File: config.mk
export PLATFORM = asap7
export DESIGN_NAME = imm_rot_encoder_flat
export DESIGN_NICKNAME = d
export VERILOG_FILES = /design/src/rtl/imm_rot_encoder_if.sv /design/src/rtl/imm_rot_encoder.sv /design/src/flat_wrapper.sv
export SDC_FILE = /design/constraint.sdc
export NUM_CORES = 1
export LEC_CHECK = 0
export BUFFER_PORTS_ARGS = -buffer_cell BUFx2_ASAP7_75t_R
export CAP_MARGIN = 20
export CELL_PAD_IN_SITES_DETAIL_PLACEMENT = 0
export CELL_PAD_IN_SITES_GLOBAL_PLACEMENT = 2
export CORE_MARGIN = 1
export CORE_UTILIZATION = 35
export CORNER = TC
export CTS_CLUSTER_SIZE = 24
export DETAILED_ROUTE_END_ITERATION = 10
export PLACE_DENSITY_LB_ADDON = 0.3
export SLEW_MARGIN = 20
export SYNTH_ARGS = -nofsm -noshare
export SYNTH_HDL_FRONTEND = slang
export SYNTH_SLANG_ARGS = --single-unit
export TNS_END_PERCENT = 50
File: constraint.sdc
# times in ps, capacitances in fF
create_clock -name clk -period 450 [get_ports clk]
set_input_delay 22.5 -clock clk [delete_from_list [all_inputs] [get_ports clk]]
set_output_delay 22.5 -clock clk [all_outputs]
set_load 0.5 [all_outputs]
File: src/rtl/imm_rot_encoder_if.sv
// Request/result bundle for the rotated-immediate encoder.
// The requester drives start/value and the encoder returns busy/done and the 12-bit field.
interface imm_rot_encoder_if;
  logic        start;
  logic [31:0] value;
  logic        busy;
  logic        done;
  logic        valid;
  logic [7:0]  imm8;
  logic [3:0]  rot;
  logic [11:0] encoding;

  modport master (
    output start, value,
    input  busy, done, valid, imm8, rot, encoding
  );

  modport slave (
    input  start, value,
    output busy, done, valid, imm8, rot, encoding
  );
endinterface

File: src/rtl/imm_rot_encoder.sv
// Finds the lowest rot with value == imm8 ror 2*rot by testing one rotation per cycle (1..16 cycles).
// No backpressure: start is sampled only in IDLE, and results are held until the next done pulse.
module imm_rot_encoder #(
  parameter int DATA_WIDTH = 32,
  parameter int NUM_ROT    = 16
) (
  input  logic           clk,
  input  logic           rst_n,
  imm_rot_encoder_if.slave bus
);

  typedef enum logic {IDLE, SEARCH} state_t;

  localparam logic [3:0] LAST_ROT = 4'(NUM_ROT - 1);

  state_t                state_q, state_d;
  logic [DATA_WIDTH-1:0] val_q, val_d;
  logic [3:0]            cnt_q, cnt_d;
  logic                  busy_q, busy_d;
  logic                  done_q, done_d;
  logic                  valid_q, valid_d;
  logic [7:0]            imm8_q, imm8_d;
  logic [3:0]            rot_q, rot_d;

  logic [4:0]            shamt;
  logic [DATA_WIDTH-1:0] cand;
  logic                  hit;

  // Rotating the constant left by 2*cnt undoes an imm8 ror 2*cnt; a shift by 32 yields 0,
  // so the cnt=0 candidate is the value itself.
  always_comb begin
    shamt = {cnt_q, 1'b0};
    cand  = (val_q << shamt) | (val_q >> (6'(DATA_WIDTH) - {1'b0, shamt}));
    hit   = (cand[DATA_WIDTH-1:8] == '0);
  end

  always_comb begin
    state_d = state_q;
    val_d   = val_q;
    cnt_d   = cnt_q;
    busy_d  = busy_q;
    done_d  = 1'b0;
    valid_d = valid_q;
    imm8_d  = imm8_q;
    rot_d   = rot_q;
    case (state_q)
      IDLE: begin
        if (bus.start) begin
          val_d   = bus.value;
          cnt_d   = 4'd0;
          busy_d  = 1'b1;
          state_d = SEARCH;
        end
      end
      SEARCH: begin
        if (hit) begin
          imm8_d  = cand[7:0];
          rot_d   = cnt_q;
          valid_d = 1'b1;
          done_d  = 1'b1;
          busy_d  = 1'b0;
          state_d = IDLE;
        end else if (cnt_q == LAST_ROT) begin
          imm8_d  = 8'd0;
          rot_d   = 4'd0;
          valid_d = 1'b0;
          done_d  = 1'b1;
          busy_d  = 1'b0;
          state_d = IDLE;
        end else begin
          cnt_d = cnt_q + 4'd1;
        end
      end
      default: state_d = IDLE;
    endcase
  end

  always_ff @(posedge clk or negedge rst_n) begin
    if (!rst_n) begin
      state_q <= IDLE;
      val_q   <= '0;
      cnt_q   <= 4'd0;
      busy_q  <= 1'b0;
      done_q  <= 1'b0;
      valid_q <= 1'b0;
      imm8_q  <= 8'd0;
      rot_q   <= 4'd0;
    end else begin
      state_q <= state_d;
      val_q   <= val_d;
      cnt_q   <= cnt_d;
      busy_q  <= busy_d;
      done_q  <= done_d;
      valid_q <= valid_d;
      imm8_q  <= imm8_d;
      rot_q   <= rot_d;
    end
  end

  assign bus.busy     = busy_q;
  assign bus.done     = done_q;
  assign bus.valid    = valid_q;
  assign bus.imm8     = imm8_q;
  assign bus.rot      = rot_q;
  assign bus.encoding = {rot_q, imm8_q};

endmodule

File: src/flat_wrapper.sv
// flat-port wrapper written by rule: the top's interface ports become plain ports
module imm_rot_encoder_flat 
#(
  parameter int DATA_WIDTH = 32,
  parameter int NUM_ROT    = 16
)
  (clk, rst_n, bus_start, bus_value, bus_busy, bus_done, bus_valid, bus_imm8, bus_rot, bus_encoding);
  imm_rot_encoder_if bus_i ();
  input  logic clk;
  input  logic rst_n;
  input wire logic [$bits(bus_i.start)-1:0] bus_start;
  input wire logic [$bits(bus_i.value)-1:0] bus_value;
  output wire logic [$bits(bus_i.busy)-1:0] bus_busy;
  output wire logic [$bits(bus_i.done)-1:0] bus_done;
  output wire logic [$bits(bus_i.valid)-1:0] bus_valid;
  output wire logic [$bits(bus_i.imm8)-1:0] bus_imm8;
  output wire logic [$bits(bus_i.rot)-1:0] bus_rot;
  output wire logic [$bits(bus_i.encoding)-1:0] bus_encoding;
  assign bus_i.start = bus_start;
  assign bus_i.value = bus_value;
  assign bus_busy = bus_i.busy;
  assign bus_done = bus_i.done;
  assign bus_valid = bus_i.valid;
  assign bus_imm8 = bus_i.imm8;
  assign bus_rot = bus_i.rot;
  assign bus_encoding = bus_i.encoding;
  imm_rot_encoder #(.DATA_WIDTH(DATA_WIDTH), .NUM_ROT(NUM_ROT)) u_core (.clk(clk), .rst_n(rst_n), .bus(bus_i));
endmodule
== Yosys cells after proc, flatten, opt, wreduce, memory -nomap -nowiden ==
Index checks and enable logic that the tools add are counted.
Operators by class
  add/subtract/negate cells: 2
  equality and inequality tests: 5
  shift-type cells: 2
  muxes and demuxes: 20
  bitwise operators: 2
  reductions and logical operators: 6
Operators by type and width (number)
  $or A32 B32 Y32: 1
  $shl A32 B5 Y32: 1
  $shr A32 B6 Y32: 1
  $logic_not A24 Y1: 1
  $mux W4: 5
  $mux W8: 2
  $mux W1: 10
  $pmux W4 S2: 1
  $ne A2 B2 Y1 const B: 3
  $reduce_and A2 Y1: 3
  $sub A6 B5 Y6 const A: 1
  $add A4 B1 Y4 const B: 1
  $eq A4 B4 Y1 const B: 1
  $pmux W1 S2: 2
  $ne A3 B3 Y1 const B: 1
  $reduce_and A3 Y1: 1
  $reduce_bool A2 Y1: 1
  $not A1 Y1: 1
Storage, ports and cells
  register bits: 52
  input bits: 35
  output and inout port bits: 27
  logic and storage cells: 45

== Longest topological paths before layout ==
Gate-level depths: netlist of the first run.
  depth in word-level cells: 6
  gate-level depth with buffers: 13
  depth with buffers taken out: 9

== Least setup slack after synthesis of the first run ==
Ideal clock, no wire load.
  kind: register -> register
  start: register u_core.cnt_q[1]
  end: register u_core.rot_q[1], in the netlist u_core.bus.rot[1]
  setup time: 28.2 ps
  data arrival time: 420.2 ps
  data required time: 421.8 ps
  setup slack: 1.7 ps
  stages on the path, launching flop included: 14
  buffers on the path: 4
  clock period less this slack: 448.3 ps
  cells stage by stage: DFFASRHQNx1 > BUFx12f > INVx5 > BUFx3 > OA211x2 > AO21x1 > AND4x2 > NOR3x1 > OR5x1 > OR5x1 > BUFx6f > OR2x2 > BUFx4f > OAI22x1
On the way
  cells in the longest elaborated chain, start to end: 6
  elaborated cells between the ends (all ways): 9
  classes of those cells: 1 x add/sub; 1 x eq/ne; 2 x shift; 1 x mux; 1 x bitwise; 3 x reduce/logical
RTL lines
  from (decl): line imm_rot_encoder.sv:18  | logic [3:0] cnt_q, cnt_d;
  from (signal assigned): line imm_rot_encoder.sv:91  | cnt_q <= cnt_d;
  $sub A6 B5 Y6: line imm_rot_encoder.sv:33  | cand = (val_q << shamt) | (val_q >> (6'(DATA_WIDTH) - {1'b0, shamt}));
  $shr A32 B6 Y32: line imm_rot_encoder.sv:33
  $or A32 B32 Y32: line imm_rot_encoder.sv:33
  $logic_not A24 Y1: line imm_rot_encoder.sv:34  | hit = (cand[DATA_WIDTH-1:8] == '0);
  $reduce_bool A2 Y1 (no line)
  $reduce_and A2 Y1 (no line)
  to (signal assigned): line imm_rot_encoder.sv:96  | rot_q <= rot_d;
  to (decl): line imm_rot_encoder.sv:23  | logic [3:0] rot_q, rot_d;
Several ways; a longest one is shown, not always the timed one.
A chain may end at the register's enable or synchronous reset.

== Worst setup path after layout of the first run ==
  start: register u_core.cnt_q[1]
  end: register u_core.cnt_q[1]
On the way
  cells in the longest elaborated chain, start to end: 6
  elaborated cells between the ends (all ways): 13
  classes of those cells: 2 x add/sub; 3 x eq/ne; 2 x shift; 3 x mux; 1 x bitwise; 2 x reduce/logical
RTL lines (line)
  $sub A6 B5 Y6: imm_rot_encoder.sv:33
  $shr A32 B6 Y32: imm_rot_encoder.sv:33
  $or A32 B32 Y32: imm_rot_encoder.sv:33
  $logic_not A24 Y1: imm_rot_encoder.sv:34
  $ne A2 B2 Y1 (no line)
  $reduce_and A3 Y1 (no line)
Several ways; a longest one is shown, not always the timed one. The select of a mux whose other input is x is not followed.

==> impl_metrics.tcl, run 1 <==
set metrics [dict create \
    root_buffer "BUFx4" \
    timing.rr.start "u_core.cnt_q[1]" \
    synth_area_um2 67.32 \
    tightest_slew_ps 184.2 \
    place_area_um2 76.49 \
    rows 51 \
    crit_fanout 8 \
    r2r-end "u_core.cnt_q[1]" \
    port-buffer-count 61 \
    diodes 0 \
    numCtsBuffers 5 \
    comb_power_share_pct 77.7 \
    hold_path_end "u_core.val_q[4]" \
    power.density_nw_per_um2 18430 \
    clkPwrFrac_pct 5.0 \
    grtUsageTotal_pct 9.189 \
    clkLatencyLatePin_ps 62 \
    p_int_uw 849.5 \
    die_y_um 15.87 \
    synth_seq_cells 52 \
    cp-end-kind "flop" \
    drv_cap 0 \
    gp_congestion 0.5965 \
    slew_headroom_pct 42.43 \
    hold_depth 4 \
    cp.required_ps 501 \
    seqPwrFrac_pct 17.3 \
    critical_path_arrival_ps 499 \
    setup-violations-final 0 \
    clk_pin_slew_ps 34 \
    routed_wl_um 1942 \
    tritoncts "done" \
    fin_area_um2 83.72 \
    finalHoldViolCount 0 \
    startpoint_type "flop" \
    power.share.switching_pct 44.94 \
    worstHoldStart "bus_value[4]" \
    power.switching_uw 693.5 \
    synthDistinctLibCells 43 \
    power_leakage_uw 0.06516 \
    period_needed_ps 448.4 \
    syn_avg_cell_area_um2 0.1249 \
    ys_seq_area_share_pct 29.28 \
    status "finished, final reports clean" \
    clockBufferDepth 2 \
    ios 62 \
    wl_per_cell_um 2.357 \
    fmax_ghz 2.230 \
    r2r_slack_ps 2 \
    route.detailed.drc 0 \
    hold_class "input pin to flop" \
    r2r_cells 12 \
    syn_inst 539 \
    ant_nets 0 \
    grt_max_degree 39 \
    rsz0062_at_grt "yes" \
    grt_pass1_wl_um 2900 \
    cts.sinks 52 \
    maxSlewViolCount 0 \
    final_nets 756 \
    viasPerCell 7.354 \
    ys_warn_count 1 \
    p_total_uw 1543 \
    ir_drop_mv 4.610 \
    area_delta_synth_final_pct 24.37 \
    htreeDepth 2 \
    dieWidth_um 15.87 \
    dr.pass1.iters 4 \
    first_global_vias 5426 \
    skew_ps 4.158 \
    criticalPathCategory "flop to flop" \
    vias 6060 \
    drive_above_1_share_pct 50.14 \
    first_iter_violations 114 \
    core_area_um2 190.4 \
    grt-ovfl-total 0 \
    post-route-period-util_pct 99.64 \
    hpwlAfterDp_um 1428 \
    die_area_um2 251.8 \
    initial_core_util_pct 35.36 \
]
==> metrics by stage <==
stage / utilization, % / std cells / hold WS (ps) / worst slack [ps] / setup TNS [ps]
after global routing: 43.98 / 824 / 1.376 / -8.428 / -93.31
after CTS: 43.03 / 813 / 2.811 / 0.2316 / 0
after global placement: 40.18 / 744 / 47.10 / -6.384 / -48.03
after floorplan: - / 590 / 1.337 / 1.672 / 0
after detailed placement: 40.18 / 744 / 47.53 / -10.41 / -99.94
final: 43.98 / 824 / 3.516 / 1.600 / 0
==> registers in the layout (all words and copies together) (netlist names) <==
register and flops:
u_core.bus.rot 4, u_core.state_q 1, u_core.bus.done 1, u_core.cnt_q 4, u_core.bus.valid 1, u_core.bus.imm8 8
u_core.bus.busy 1, u_core.val_q 32
==> final cells by class <==
class / count / area [um^2]
flip-flops and latches: 52 / 19.71
fillers: 1012 / 106.6
multi-input cells: 394 / 40.94
clock buffers: 5 / 0.5103
inverters: 35 / 1.691
clock inverters: 3 / 0.3208
tie cells: 52 / 2.274
well taps: 102 / 2.974
repair buffers: 181 / 15.29
==> per-layer routing <==
metal,GRT usage [%],share of wire (%),routed length (um)
M5,1.711,2.0,39
M3,18.91,50,962
M2,21.83,38,742
M4,2.155,10,198
M6,0,0,0
M7,0,0,0
==> cell families (layout without fill, tap and decap cells) <==
| logic type | Yosys count | after routing | synth area share (%) |
|---|---|---|---|
| other cells | 1 | 52 | 0.06498 |
| fa+ha+maj | 1 | 1 | 0.1949 |
| buf+inv | 93 | 224 | 10.22 |
| flops | 52 | 52 | 29.28 |
| simple gates | 179 | 180 | 24.00 |
| compound gates | 210 | 210 | 35.50 |
| xor+xnor | 3 | 3 | 0.7364 |
==> power by group through the flow <==
stage / clock network (uW) / registers (uW) / logic, uW
floorplan: 0 / 252 / 935
global placement: 0 / 269 / 1110
detailed placement: 0 / 270 / 1110
CTS: 79.4 / 267 / 1140
global route: 83.1 / 272 / 1240
finish: 76.8 / 267 / 1200
==> what timing repair did <==
action / CTS / global route
pin swaps: 1 / 2
endpoints found under the setup margin: 16 / 19
gates cloned: 3 / 5
hold buffers: 54 / 0
gates resized for setup: 3 / 18
setup buffers: 4 / 7
hold endpoints to repair: 69 / 0
==> how the worst max path moves through the flow <==
stage	startpoint	depth (start not counted)	end	slack [ps]
after global placement	u_core.cnt_q[1]	10	u_core.bus.valid	-6
after detailed placement	u_core.cnt_q[1]	10	u_core.bus.valid	-10
after global routing	u_core.cnt_q[1]	13	u_core.cnt_q[3]	-8
after floorplan	u_core.cnt_q[1]	13	u_core.bus.rot[1]	2
final	u_core.cnt_q[1]	12	u_core.cnt_q[1]	2
after CTS	u_core.cnt_q[1]	13	u_core.cnt_q[1]	0.2
==> critical path, cell delays in order (launching register included) <==
cell	delay, ps
DFFASRHQNx1	68
BUFx3	27
BUFx6f	22
OR2x2	23
OA211x2	28
NOR2x1	15
OR4x1	43
AO221x1	32
OR5x1	37
OR5x1	57
BUFx3	32
NAND3x1	18
OA211x2	29
==> cell usage after synthesis, drive strengths merged <==
library cell  count  share of area (%)
XNOR2             3               0.74
OR5               2               0.35
AOI21            11                1.9
AO21             59                7.7
NOR2             17                2.2
AO33              1               0.22
AOI211            5                1.3
MAJ               1               0.19
INV              35                2.4
AND3             39                5.1
AOI22             2               0.43
OA211            47                8.1
NOR3              2               0.48
AND4              4               0.63
OR3              14                1.8
OA21             43                6.5
AO22              2               0.39
AO32              4               0.69
AO211             4                1.4
NAND2            33                4.3
BUF              58                7.9
DFFASRHQN        52                 29
AO221             6                1.3
OR4               5               0.76
OA33              2               0.43
OA222             1               0.26
TIEHI             1              0.065
OA22              3               0.65
OA221             1               0.35
OR2              29                3.8
NAND3             1               0.24
OAI21             6                1.0
OAI22            13                2.8
AND2             33                4.4
==> cell usage in the layout (no fill, tap or decap), types with 3 or more instances in the layout <==
cell / count
OA22x2: 3
NAND2x1: 32
AND4x1: 3
INVx1: 33
OAI22x1: 13
OR4x1: 5
AO21x1: 59
BUFx12f: 3
OR2x2: 27
OA21x2: 43
AOI21x1: 11
OR3x1: 14
AO32x1: 4
AND2x2: 33
BUFx6f: 8
AND3x1: 38
AO211x2: 4
BUFx2: 117
OAI21x1: 6
TIEHIx1: 52
BUFx3: 49
OA211x2: 47
AOI211x1: 5
BUFx4: 7
DFFASRHQNx1: 52
NOR2x1: 17
AO221x1: 6
(Power assumes the default switching activity.)
==> inputs of run 2 (changes only) <==
--- a/config.mk
+++ b/config.mk
@@ -15,6 +15,7 @@
 export CTS_CLUSTER_SIZE = 24
 export DETAILED_ROUTE_END_ITERATION = 10
 export PLACE_DENSITY_LB_ADDON = 0.3
+export SETUP_SLACK_MARGIN = 10.0
 export SLEW_MARGIN = 20
 export SYNTH_ARGS = -nofsm -noshare
 export SYNTH_HDL_FRONTEND = slang
==> impl_metrics.tcl, run 2 (synthesis gave the netlist of run 1 again) <==
set metrics [dict create \
    status "finished, final reports clean" \
    criticalPathCategory "flop to flop" \
    final_cells 826 \
    slew_headroom_pct 48.39 \
    critical_path_arrival_ps 501 \
    wl_per_cell_um 2.262 \
    cts.sinks 52 \
    die_y_um 15.87 \
    grt-ovfl-total 0 \
    final_nets 758 \
    grt_use_m2_pct 21.44 \
    final_common_cell "BUFx2" \
    die_area_um2 251.8 \
    tightest_slew_ps 165.1 \
    fin_area_um2 84.30 \
    drive_above_1_share_pct 50.41 \
    cp.required_ps 508 \
    post-route-period-util_pct 98.57 \
    ir_drop_mv 4.485 \
    fillCellCount 1024 \
    setup-violations-final 0 \
    route.detailed.drc 0 \
    cp-end-kind "flop" \
    fmax_ghz 2.255 \
    multiInputGateArea_um2 40.97 \
    clk_pin_slew_ps 34 \
    grtUsagem4_pct 2.155 \
    root_buffer "BUFx4" \
    first_iter_violations 140 \
    routed_wl_um 1868 \
    hold_depth 4 \
    hold_class "input pin to flop" \
    r2r-end "u_core.cnt_q[2]" \
    ant_nets 0 \
    grtUsageTotal_pct 9.050 \
    power_leakage_uw 0.06580 \
    numCtsBuffers 5 \
    timing.rr.start "u_core.cnt_q[1]" \
    maxSlewViolCount 0 \
    ios 62 \
    diodes 0 \
    period_needed_ps 443.5 \
    clockBufferDepth 2 \
    grt_max_degree 53 \
    top_register "u_core.val_q" \
    grtUsagem3_pct 18.47 \
    tritoncts "done" \
    clkLatencyLatePin_ps 62 \
    skew_ps 4.622 \
    seqCellArea_um2 19.71 \
    most-common-layout-cells "BUFx2 (118), AO21x1 (59), BUFx3 (52), DFFASRHQNx1 (52), TIEHIx1 (52)" \
    worstHoldStart "bus_value[1]" \
    first_global_vias 5269 \
    hold_path_end "u_core.val_q[1]" \
    drv_cap 0 \
    viasPerCell 7.171 \
    port-buffer-count 61 \
    htreeDepth 2 \
    vias 5923 \
    busiest_layer "M2" \
    dieWidth_um 15.87 \
    initial_core_util_pct 35.36 \
    dp.cells 749 \
    core_area_um2 190.4 \
    rows 51 \
    place_area_um2 77.07 \
    area_delta_synth_final_pct 25.23 \
    startpoint_type "flop" \
    rsz0062_at_grt "yes" \
    hpwlAfterDp_um 1456 \
    largest_reg_flops 32 \
    r2r_cells 13 \
    r2r_slack_ps 6 \
    gp_congestion 0.5985 \
    dr.pass1.iters 4 \
    finalHoldViolCount 0 \
    crit_fanout 14 \
    grt_pass1_wl_um 2836 \
    power.density_nw_per_um2 18110 \
]
[run 2: changes by cell type in the layout (fill, tap and decap cells not counted), moves of 2 or more]
| cell | previous run | this run |
|---|---|---|
| BUFx16f | 0 | 2 |
| BUFx4 | 7 | 5 |
| BUFx3 | 49 | 52 |
| INVx4 | 2 | 0 |
| BUFx6f | 8 | 10 |
| BUFx12f | 3 | 1 |
[run 2: worst max-delay path by stage]
stage,startpoint,end,slack (ps),cells after the start
CTS,u_core.cnt_q[0],u_core.cnt_q[2],10,11
finish,u_core.cnt_q[1],u_core.cnt_q[2],6,13
detailed placement,u_core.cnt_q[1],u_core.cnt_q[2],8,12
global placement,u_core.cnt_q[1],u_core.cnt_q[2],12,12
floorplan,u_core.cnt_q[1],u_core.bus.rot[1],11,13
global route,u_core.cnt_q[1],u_core.bus.imm8[4],-2,14
[run 2: routing by layer]
layer | wire length (um) | vias up | share of wire, %
M6 | 0 | 0 | 0
M3 | 928 | 326 | 50
M1 | - | 2237 | -
M5 | 42 | 0 | 2.2
M4 | 146 | 35 | 7.8
M7 | 0 | - | 0
M2 | 749 | 3325 | 40
[run 2: power breakdown]
group          internal [uW]  switching, uW
clock network           32.7           50.1
logic                    623            556
registers                192           72.7
[run 2: layout make-up]
type	count	share of cell area, %
Multi-Input combinational cell	393	48.60
Sequential cell	52	23.38
Timing Repair Buffer	184	18.54
Tap cell	102	3.528
Tie cell	52	2.698
Inverter	35	1.902
Clock buffer	6	0.8475
Clock inverter	2	0.5016
[run 2: metrics by stage]
| step | utilization, % | hold slack (ps) | TNS, ps | worst slack [ps] | power, uW |
|---|---|---|---|---|---|
| final | 44.29 | 3.629 | 0 | 6.455 | 1527 |
| after global placement | 40.49 | 47.01 | 0 | 12.22 | 1397 |
| after detailed placement | 40.49 | 47.37 | 0 | 7.780 | 1398 |
| after CTS | 43.39 | 3.338 | 0 | 10.25 | 1498 |
| after floorplan | - | 1.337 | 0 | 10.67 | 1186 |
| after global routing | 44.29 | 1.372 | -3.532 | -2.004 | 1579 |
[run 2: critical path, stage by stage, from the launching register on]
cell and delay [ps]:
DFFASRHQNx1 64, BUFx6f 26, BUFx12f 22, OR2x2 21, OA21x2 21, OA22x2 24
AND4x2 41, BUFx3 22, NOR3x1 10, AO221x1 34, OR5x1 59, BUFx3 32
AO21x1 23, OA211x2 34
[run 2: repair_timing]
action	in CTS	in global routing
hold endpoints to repair	32	52
setup endpoints to repair	4	18
resized for setup	3	5
pin swaps	1	1
setup buffers	4	6
hold buffers	53	4
==> inputs of run 3 (changes only) <==
--- a/config.mk
+++ b/config.mk
@@ -5,12 +5,13 @@
 export SDC_FILE = /design/constraint.sdc
 export NUM_CORES = 1
 export LEC_CHECK = 0
+export ABC_AREA = 1
 export BUFFER_PORTS_ARGS = -buffer_cell BUFx2_ASAP7_75t_R
 export CAP_MARGIN = 20
 export CELL_PAD_IN_SITES_DETAIL_PLACEMENT = 0
 export CELL_PAD_IN_SITES_GLOBAL_PLACEMENT = 2
 export CORE_MARGIN = 1
-export CORE_UTILIZATION = 35
+export CORE_UTILIZATION = 36
 export CORNER = TC
 export CTS_CLUSTER_SIZE = 24
 export DETAILED_ROUTE_END_ITERATION = 10
==> impl_metrics.tcl, run 3 <==
set metrics [dict create \
    criticalPathCategory "flop to flop" \
    critical_path_arrival_ps 483 \
    place_area_um2 119.9 \
    max_stage_delay_ps 65 \
    wl_per_cell_um 2.469 \
    yosys-top-cells-count "NOR2x1 (188), OAI21x1 (145), NAND2x1 (115)" \
    period_needed_ps 437.4 \
    clk_pin_slew_ps 33 \
    maxSlewViolCount 0 \
    dieWidth_um 19.30 \
    diodes 0 \
    grt_max_degree 37 \
    setup_ws_ps 12.58 \
    drive_above_1_share_pct 24.83 \
    viasPerCell 7.033 \
    critPathTopFamily "simple AND/OR/NAND/NOR gates" \
    cp.required_ps 495 \
    grt_pass1_wl_um 4729 \
    route.detailed.drc 0 \
    clkLatencyLatePin_ps 63 \
    cp_slowest_cell "DFFASRHQNx1" \
    initial_core_util_pct 36.78 \
    syn_inst 965 \
    first_global_vias 7946 \
    yosys.area.top_type "DFFASRHQNx1" \
    synth-main-ff-cell "DFFASRHQNx1" \
    hold_class "input pin to flop" \
    core_area_um2 293.0 \
    final_cells 1278 \
    status "finished, final reports clean" \
    tns_ps 0 \
    top_register "u_core.val_q" \
    yosysMostFrequentCell "NOR2x1" \
    fin_area_um2 127.9 \
    root_buffer "BUFx4" \
    final_common_cell "NOR2x1" \
    clockBufferDepth 2 \
    startpoint_type "flop" \
    tightest_slew_ps 162.3 \
    htreeDepth 2 \
    finalHoldViolCount 0 \
    most-common-layout-cells "NOR2x1 (162), OAI21x1 (145), NAND2x1 (114), BUFx2 (114), AOI21x1 (89)" \
    grtUsageTotal_pct 10.52 \
    synthDistinctLibCells 35 \
    critPathBufInv 5 \
    area_delta_synth_final_pct 18.66 \
    die_y_um 19.30 \
    cp-end-kind "flop" \
    numCtsBuffers 5 \
    cts.sinks 52 \
    synth_seq_cells 52 \
    ios 62 \
    skew_ps 4.964 \
    crit_chain "BUFx6f -> BUFx12f -> NOR2x1 -> NOR2x1 -> INVx1 -> NAND2x1 -> INVx1 -> AOI211x1 -> NAND2x1 -> OAI21x1 -> NAND2x1 -> NOR2x1 -> AOI21x1 -> BUFx3 -> AOI21x1 -> AOI21x1" \
    tritoncts "done" \
    synthTopCellsByArea "DFFASRHQNx1 (18%), OAI21x1 (16%), NOR2x1 (15%)" \
    grt-ovfl-total 0 \
    post-place-ws_ps 4.707 \
    hpwlAfterDp_um 2550 \
    drv_cap 0 \
    ant_nets 0 \
    async_flop_share_pct 100.0 \
    crit_fanout 19 \
    synth_area_um2 107.8 \
    fmax_ghz 2.286 \
    gp_congestion 0.6019 \
    dr.pass1.iters 3 \
    ys_warn_count 1 \
    setup-violations-final 0 \
    routed_wl_um 3155 \
    first_iter_violations 121 \
    post-route-period-util_pct 97.20 \
    slew_headroom_pct 49.29 \
    dp.cells 1203 \
    final_nets 1188 \
    ys_seq_area_share_pct 18.29 \
    syn_avg_cell_area_um2 0.1117 \
    vias 8988 \
    synth_top_area_share_pct 18.29 \
    largest_reg_flops 32 \
    port-buffer-count 61 \
    die_area_um2 372.6 \
    rows 63 \
    rsz0062_at_grt "yes" \
]
[run 3: changes by cell type after synthesis, sizes merged, moves of 27 or more]
cell	change
NOR2	+173
OAI21	+139
NAND2	+83
AOI21	+78
OA211	-44
INV	+43
NAND3	+36
OA21	-35
OR2	-27
[run 3: layer usage]
| metal | routed length [um] | global-route usage [%] | share of wire, % |
|---|---|---|---|
| M7 | 0 | 0 | 0 |
| M6 | 0 | 0 | 0 |
| M4 | 251 | 2.383 | 8.0 |
| M5 | 14 | 0.8455 | 0.44 |
| M3 | 1577 | 21.72 | 50 |
| M2 | 1311 | 25.88 | 42 |
[run 3: path summary, 6_finish.rpt]
| check | start | to | slack (ps) | cells past startpoint |
|---|---|---|---|---|
| worst max-delay path | u_core.cnt_q[0] | u_core.cnt_q[0] | 13 | 16 |
| worst min-delay path | bus_value[31] | u_core.val_q[31] | 4 | 4 |
| worst max register to register | u_core.cnt_q[0] | u_core.cnt_q[0] | 13 | 16 |
| worst min register to register | u_core.bus.busy | u_core.bus.busy | 56 | 1 |
| max in group asynchronous | rst_n | u_core.val_q[21] | 331 | 4 |
| min in group asynchronous | rst_n | u_core.bus.imm8[5] | 12 | 3 |
[run 3: repair_timing]
item                                   CTS  global route
hold buffers                            51             2
endpoints found under the hold margin   63             2
setup buffers                            1            14
setup endpoints to repair               14            19
gates resized for setup                  1            40
pin swaps                                1            15
gates cloned                             0             1
[run 3: cell type report]
| cell class | count | area [um^2] |
|---|---|---|
| multi-input combinational | 760 | 79.93 |
| tie | 52 | 2.274 |
| fill | 1582 | 165.1 |
| inverter | 78 | 3.601 |
| clock inverter | 1 | 0.07290 |
| tap | 126 | 3.674 |
| clock buffer | 5 | 0.5103 |
| timing repair buffer | 204 | 18.11 |
| sequential | 52 | 19.71 |
[run 3: cell families (layout without fill, tap and decap cells)]
kind of cell / after synthesis / count (layout) / share of synthesized area (%)
compound gates: 331 / 331 / 33.97
xor+xnor: 6 / 6 / 0.8929
buf+inv: 152 / 288 / 8.969
flops: 52 / 52 / 18.29
other cells: 1 / 52 / 0.04058
simple gates: 423 / 423 / 37.84
[run 3: through the flow]
stage,utilization (%),hold WS [ps]
3_5_place_dp,40.93,47.25
4_1_cts,42.43,0.4517
3_3_place_gp,40.93,47.08
5_1_grt,43.64,0.1090
2_1_floorplan,-,1.337
6_report,43.64,3.683
[run 3: tightest hold or removal path: stages]
cell,delay (ps)
BUFx2,15
BUFx2,17
AND3x1,15
AO21x1,17
Power of run 3 is not shown: default switching activity piles up to over one toggle a cycle in this logic, so the estimate is an artifact.
